File: src/rtl/ttt_turn_controller.sv
// Two-player tic-tac-toe turn sequencer: takes keypad moves, keeps the 18-bit board,
// judges win/draw and enforces an optional per-turn timeout.
module ttt_turn_controller #(
    parameter int unsigned TURN_TIMEOUT = 250000000,
    parameter int unsigned TIMER_W      = 28
) (
    input  logic        clk,
    input  logic        rst,
    input  logic        start,
    input  logic        key_valid,
    input  logic [3:0]  key_data,
    output logic [17:0] board,
    output logic        is_turn_o,
    output logic [1:0]  result,
    output logic [3:0]  move_count,
    output logic        in_game,
    output logic        reject,
    output logic        timeout
);

    typedef enum logic [2:0] {
        IDLE, WAIT_KEY, CHECK, WRITE, JUDGE, SWAP, OVER
    } state_t;

    localparam bit TO_EN = (TURN_TIMEOUT != 0);
    localparam logic [TIMER_W-1:0] TIMER_LAST =
        TIMER_W'(TO_EN ? TURN_TIMEOUT - 32'd1 : 32'd0);

    state_t               state;
    logic [3:0]           cell_idx;
    logic [TIMER_W-1:0]   timer;

    logic [8:0] x_plane, o_plane, cell_hot, x_next, o_next, cur_plane;
    logic       timer_last, occupied, key_ok;

    // Plane bit i is cell i+1; X of cell k sits at board bit 18-2k, O one above it.
    function automatic logic [8:0] plane_x(input logic [17:0] b);
        return {b[0], b[2], b[4], b[6], b[8], b[10], b[12], b[14], b[16]};
    endfunction

    function automatic logic [8:0] plane_o(input logic [17:0] b);
        return {b[1], b[3], b[5], b[7], b[9], b[11], b[13], b[15], b[17]};
    endfunction

    function automatic logic [17:0] pack_board(input logic [8:0] x, input logic [8:0] o);
        return {o[0], x[0], o[1], x[1], o[2], x[2], o[3], x[3], o[4], x[4],
                o[5], x[5], o[6], x[6], o[7], x[7], o[8], x[8]};
    endfunction

    function automatic logic has_line(input logic [8:0] c);
        return (c[0] & c[1] & c[2]) | (c[3] & c[4] & c[5]) | (c[6] & c[7] & c[8]) |
               (c[0] & c[3] & c[6]) | (c[1] & c[4] & c[7]) | (c[2] & c[5] & c[8]) |
               (c[0] & c[4] & c[8]) | (c[2] & c[4] & c[6]);
    endfunction

    always_comb begin
        x_plane    = plane_x(board);
        o_plane    = plane_o(board);
        cell_hot   = 9'd1 << cell_idx;
        occupied   = |((x_plane | o_plane) & cell_hot);
        x_next     = is_turn_o ? x_plane : (x_plane | cell_hot);
        o_next     = is_turn_o ? (o_plane | cell_hot) : o_plane;
        cur_plane  = is_turn_o ? o_plane : x_plane;
        key_ok     = (key_data != 4'd0) && (key_data <= 4'd9);
        // The timer saturates at its last value so an expiry reached during CHECK
        // is still pending when control returns to WAIT_KEY.
        timer_last = TO_EN && (timer == TIMER_LAST);
    end

    always_ff @(posedge clk) begin
        reject  <= 1'b0;
        timeout <= 1'b0;
        if (rst) begin
            state      <= IDLE;
            board      <= '0;
            is_turn_o  <= 1'b0;
            result     <= 2'b00;
            move_count <= 4'd0;
            in_game    <= 1'b0;
            timer      <= '0;
            cell_idx   <= 4'd0;
        end else if (start) begin
            state      <= WAIT_KEY;
            board      <= '0;
            is_turn_o  <= 1'b0;
            result     <= 2'b00;
            move_count <= 4'd0;
            in_game    <= 1'b1;
            timer      <= '0;
        end else begin
            case (state)
                IDLE: ;
                WAIT_KEY: begin
                    if (!timer_last) timer <= timer + 1'b1;
                    if (key_valid) begin
                        if (key_ok) begin
                            cell_idx <= key_data - 4'd1;
                            state    <= CHECK;
                        end else begin
                            reject <= 1'b1;
                        end
                    end else if (timer_last) begin
                        timeout   <= 1'b1;
                        is_turn_o <= ~is_turn_o;
                        timer     <= '0;
                    end
                end
                CHECK: begin
                    if (!timer_last) timer <= timer + 1'b1;
                    if (occupied) begin
                        reject <= 1'b1;
                        state  <= WAIT_KEY;
                    end else begin
                        state <= WRITE;
                    end
                end
                WRITE: begin
                    board      <= pack_board(x_next, o_next);
                    move_count <= move_count + 4'd1;
                    state      <= JUDGE;
                end
                JUDGE: begin
                    if (has_line(cur_plane)) begin
                        result  <= is_turn_o ? 2'b10 : 2'b01;
                        in_game <= 1'b0;
                        state   <= OVER;
                    end else if (move_count == 4'd9) begin
                        result  <= 2'b11;
                        in_game <= 1'b0;
                        state   <= OVER;
                    end else begin
                        state <= SWAP;
                    end
                end
                SWAP: begin
                    is_turn_o <= ~is_turn_o;
                    timer     <= '0;
                    state     <= WAIT_KEY;
                end
                OVER: ;
                default: begin
                    state   <= IDLE;
                    in_game <= 1'b0;
                end
            endcase
        end
    end

endmodule

File: config.mk
export PLATFORM = ihp-sg13g2
export DESIGN_NAME = ttt_turn_controller
export DESIGN_NICKNAME = d
export VERILOG_FILES = /design/src/rtl/ttt_turn_controller.sv
export SDC_FILE = /design/constraint.sdc
export NUM_CORES = 1
export LEC_CHECK = 0
export ABC_AREA = 1
export BUFFER_PORTS_ARGS = -buffer_cell sg13g2_buf_2
export CAP_MARGIN = 15
export CORE_MARGIN = 20
export CORE_UTILIZATION = 45
export CTS_BUF_LIST = sg13g2_buf_4 sg13g2_buf_8
export CTS_CLUSTER_SIZE = 8
export DETAILED_ROUTE_END_ITERATION = 10
export GPL_ROUTABILITY_DRIVEN = 0
export PLACE_DENSITY = 0.77
export SLEW_MARGIN = 40
export SYNTH_ARGS = -nofsm -noshare
export SYNTH_HDL_FRONTEND = slang
export SYNTH_SLANG_ARGS = --single-unit
File: constraint.sdc
create_clock -name clk -period 2 [get_ports clk]
set_input_delay 0.5 -clock clk [delete_from_list [all_inputs] [get_ports clk]]
set_output_delay 0.5 -clock clk [all_outputs]
set_load 0.05 [all_outputs]
After elaboration in Yosys (flattened, before gate mapping)
Cells that the tools add are included.
{"block": "op_classes", "add_sub_neg": 3, "n_mul": 0, "div": 0, "magnitude_cmp": 1, "eq_ne": 17, "n_shift": 1, "muxes": 27, "n_bitwise": 31, "reduce_logical": 19}
{"cell": "$mux 28", "count": 3}
{"cell": "$pmux 28 s3", "count": 1}
{"cell": "$add 28x1->28 const B", "count": 1}
{"cell": "$eq 28x28->1 const B", "count": 1}
{"cell": "$or 9x9->9", "count": 3}
{"cell": "$pmux 3 s6", "count": 1}
{"cell": "$and 1x1->1", "count": 16}
{"cell": "$mux 2", "count": 6}
{"cell": "$mux 1", "count": 10}
{"cell": "$and 9x9->9", "count": 1}
{"cell": "$eq 3x3->1 const B", "count": 3}
{"cell": "$mux 9", "count": 1}
{"cell": "$reduce_and 3->1", "count": 3}
{"cell": "$reduce_or 9->1", "count": 1}
{"cell": "$shl 1x4->9 const A", "count": 1}
{"cell": "$ne 2x2->1 const B", "count": 4}
{"cell": "$reduce_and 2->1", "count": 4}
{"cell": "$or 1x1->1", "count": 7}
{"cell": "$eq 3x2->1 const B", "count": 2}
{"cell": "$mux 3", "count": 2}
{"cell": "$ne 3x3->1 const B", "count": 2}
{"cell": "$pmux 1 s2", "count": 3}
{"cell": "$reduce_or 6->1", "count": 1}
{"cell": "$add 4x1->4 const B", "count": 1}
{"cell": "other kinds (15)", "count": 21}
{"block": "totals", "regBits": 63, "latchBits": 0, "mem_bits_rw": 0, "romBits": 0, "in_bits": 8, "output_inout_bits": 28, "word_cells": 111, "memories": 0}

Longest topological paths before layout
{"block": "logic_depth", "depth_word": 13, "mapped_depth": 12, "ltp_nobuf": 12}

Worst setup path after synthesis
No wires, ideal clock.
{"block": "synth_timing", "path_type": "register to register", "start": "reg timer[0]", "end": "reg timer[26]", "setup_ns": 0.118, "arrival_ns": 1.745, "t_required_ns": 1.882, "path_slack_ns": 0.136, "path_stages_with_launch": 12, "n_path_buf": 0, "synth_period_minus_slack_ns": 1.864, "cell_sequence": "dfrbpq_1 nand2_2 nor3_2 nand4_1 nor3_2 nand4_1 nor3_2 nand4_1 nor3_2 and2_1 nor2_1 nor2_2"}
{"block": "synth_between", "elab_chain_len": 5, "elab_cells_between_ends": 6, "cone_classes": "add/sub (1); eq/ne (1); mux (4)"}
{"element": "start, declared", "line": "31", "text": "logic [TIMER_W-1:0] timer;"}
{"element": "start signal, assigned", "line": "94", "text": "if (!timer_last) timer <= timer + 1'b1;"}
{"element": "start signal, assigned", "line": "109", "text": "if (!timer_last) timer <= timer + 1'b1;"}
{"element": "$add 28x1->28 / $eq 28x28->1 (equally long branches)", "line": "94, 109, 67"}
{"element": "$mux 28", "line": "109"}
{"element": "$mux 28", "line": "102", "text": "end else if (timer_last) begin"}
{"element": "$mux 28", "line": "95", "text": "if (key_valid) begin"}
{"element": "$pmux 28 s3 (*)", "line": "91", "text": "case (state)"}
Every way passes the cells marked *; elsewhere a longest branch is shown, timed or not.
A chain may end at the register's enable or synchronous reset.

Final worst setup path
Ends and elaborated chain as after synthesis.

==> out/metrics.csv <==
metric;value;unit
Pint;2340;uW
most common cell after layout, fill and taps aside;a21oi_1;
starting density of the core;46.6;%
die area;0.0246;mm^2
Worst EP required;2210;ps
final instance area;0.00750;mm^2
status;finished, violations left;
DR vias/cell;5.56;
io pins;36;
fin worst setup slack;112;ps
CTS Buf Count;17;
Core Region;0.0132;mm^2
post-place setup slack;60.6;ps
Die W;157;um
first-pass GRT wire length;18300;um
Worst setup EP type;flop;
Wirelength per Cell;19.8;um
Root Buffer;buf_4;
antenna violations before repair;0;
area delta synth->final;21.8;%
hold_buf cts;0;
Netlist cell types;26;
Port Buffers;35;
Setup Skew;7.49;ps
routed wire length;11400;um
unrepaired setup endpoints after global routing;true;
DRC;0;
filler instances;766;
sequential share of power;62.4;%
clk slew on worst S/H paths;30;ps
combinational fraction of design power;3.3;%
violated checks;fanout limit;
grt ovf;0;
hpwl dp;8970;um
CP max FO;5;
# setup viols final;0;
Die H;157;um
WP data arrival;2100;ps
worst reg2reg startpoint;timer[0]$_SDFFE_PP0P_;
largest net degree at the start of global routing;17;
Sink Count;63;
synthesized instance count;439;
vias in the first global route;3093;
max-fanout violation count;1;
CTS tree;done;
Max-slew headroom;86.5;%
syn avg cell area;14.0;um^2
crit start category;flop;
Longest Clk Path Bufs;2;
storage element area;0.00309;mm^2
Vias;3205;
# nets final;585;
Leakage;0.382;uW
Peak VDD IR;3.76;mV
Worst Tran Pin Value;338;ps
Most used DFF post-synth;dfrbpq_1;
Yosys reg bits;63;
Synth area leader;dfrbpq_1;
fmax;0.530;GHz
Hold Fails Final Rpt;0;
most frequent cells in the layout;69 x a21oi_1, 65 x nand2_1, 63 x inv_1, 63 x tiehi, 60 x dfrbpq_1;
Sw Share;15.1;%
CP Class;flop to flop;
diodes inserted;0;
Iter 0 DRT Violations;176;
post-synthesis sequential area ratio;50.1;%
clock network power share;34.3;%
ratio of cells with drive above 1 in the final layout;11.5;%
synth top area cells;dfrbpq_1 50%, a21oi_1 10%, nand2_1 7.8%;
# H-tree levels;4;
Final min period;1890;ps
top-area cell type share of the netlist area;50.1;%
DRT Pass-1 Iters;4;
critical path startpoint;timer[0]$_SDFFE_PP0P_;
hold wc startpoint;result[0]$_SDFFE_PP0P_;
Slew Viols, Final;0;
row cnt;30;
Cell Area, Placed;0.00699;mm^2
number of max-cap violations;0;
total track usage;6.59;%
synth warn;1;
PD cells;367;mW/mm^2
NetSw;415;uW
tapcell count;0;
Routed Antenna Nets;0;
Mapped Area;0.00616;mm^2
final period utilization;94.4;%
Worst Hold Class;flop to flop;
Clock Latency Late Sink;330;ps
footprint of the multi-input gates;0.00267;mm^2
## critical path, cell delays in order, from the launching register on
cell,delay [ps]
dfrbpq_2,190
nand2_2,70
nor3_2,120
nand4_1,120
buf_2,110
nor3_2,130
nand4_1,190
nor3_2,190
nand4_1,140
buf_2,120
nor3_2,170
and2_1,140
nor2_1,40
nor2_2,40
## final timing paths
| check | cells past startpoint | slack [ps] | endpoint |
|---|---|---|---|
| worst max-delay path | 13 | 110 | timer[26]$_SDFFE_PP0P_ |
| worst min-delay path | 2 | 300 | result[0]$_SDFFE_PP0P_ |
| worst max register to register | 13 | 110 | timer[26]$_SDFFE_PP0P_ |
| worst min register to register | 2 | 300 | result[0]$_SDFFE_PP0P_ |
## metrics by stage
step                util [%]  setup TNS (ps)  total power [uW]  hold WS, ps  instances
floorplan                  -               0              1790          277        501
global placement        52.8               0              1820          288        544
CTS                     55.8               0              2770          301        562
global route            56.7           -69.7              2840          297        576
detailed placement      52.8               0              1820          292        544
finish                  56.7               0              2750          295        576
## per-layer routing
layer / up-vias / GRT usage, % / routed length (um)
Metal1: 1729 / - / -
Metal2: 1403 / 17.3 / 6220
Metal3: 73 / 9.96 / 4860
Metal4: 0 / 0 / 334
Metal5: - / 0 / 0
## Yosys cell counts, types with 2 or more instances
| cell type | number |
|---|---|
| a21oi_1 | 69 |
| nand2_1 | 66 |
| dfrbpq_1 | 63 |
| inv_1 | 63 |
| nor2_1 | 46 |
| o21ai_1 | 34 |
| nor3_1 | 29 |
| nand3_1 | 14 |
| buf_1 | 8 |
| a22oi_1 | 7 |
| nand2b_1 | 6 |
| nand4_1 | 6 |
| nor4_1 | 6 |
| nor2b_1 | 4 |
| nor3_2 | 4 |
| and2_1 | 2 |
| xnor2_1 | 2 |
| xor2_1 | 2 |
## cells by family (layout without fill, tap and decap cells)
logic type	after synthesis	in the layout	share of synthesized area [%]
buffers and inverters	71	146	6.51
xor gates and xnor gates	4	4	0.943
and+or+nand+nor	188	188	25.5
DFF	63	63	50.1
AOI/OAI and AO/OA	112	112	16.8
other	1	63	0.118
## final cells by class
cell class                 count  area share [%]
sequential                    63            41.2
multi-input combinational    304            35.6
inverter                      63            4.60
clock buffer                  17            5.22
clock inverter                 1          0.0726
timing repair buffer          65            7.21
tie                           63            6.10
## sequential cells by signal, indices dropped and copies added (netlist names)
name	cells
cell_idx	4
timer	28
in_game	1
state	3
reject	1
is_turn_o	1
board	18
move_count	4
timeout	1
result	2
## power by group through the flow
stage	Sequential, uW	Combinational (uW)	Clock (uW)
final	1720	90.8	944
after CTS	1720	87.4	965
after floorplan	1740	57.1	0
after detailed placement	1730	87.3	0
after global placement	1730	85.7	0
after global routing	1720	103	1020
## what timing repair did
action,CTS,global route
setup endpoints to repair,0,5
resized for setup,0,5
setup buffers,0,14
Power figures use the tool's default switching activity.
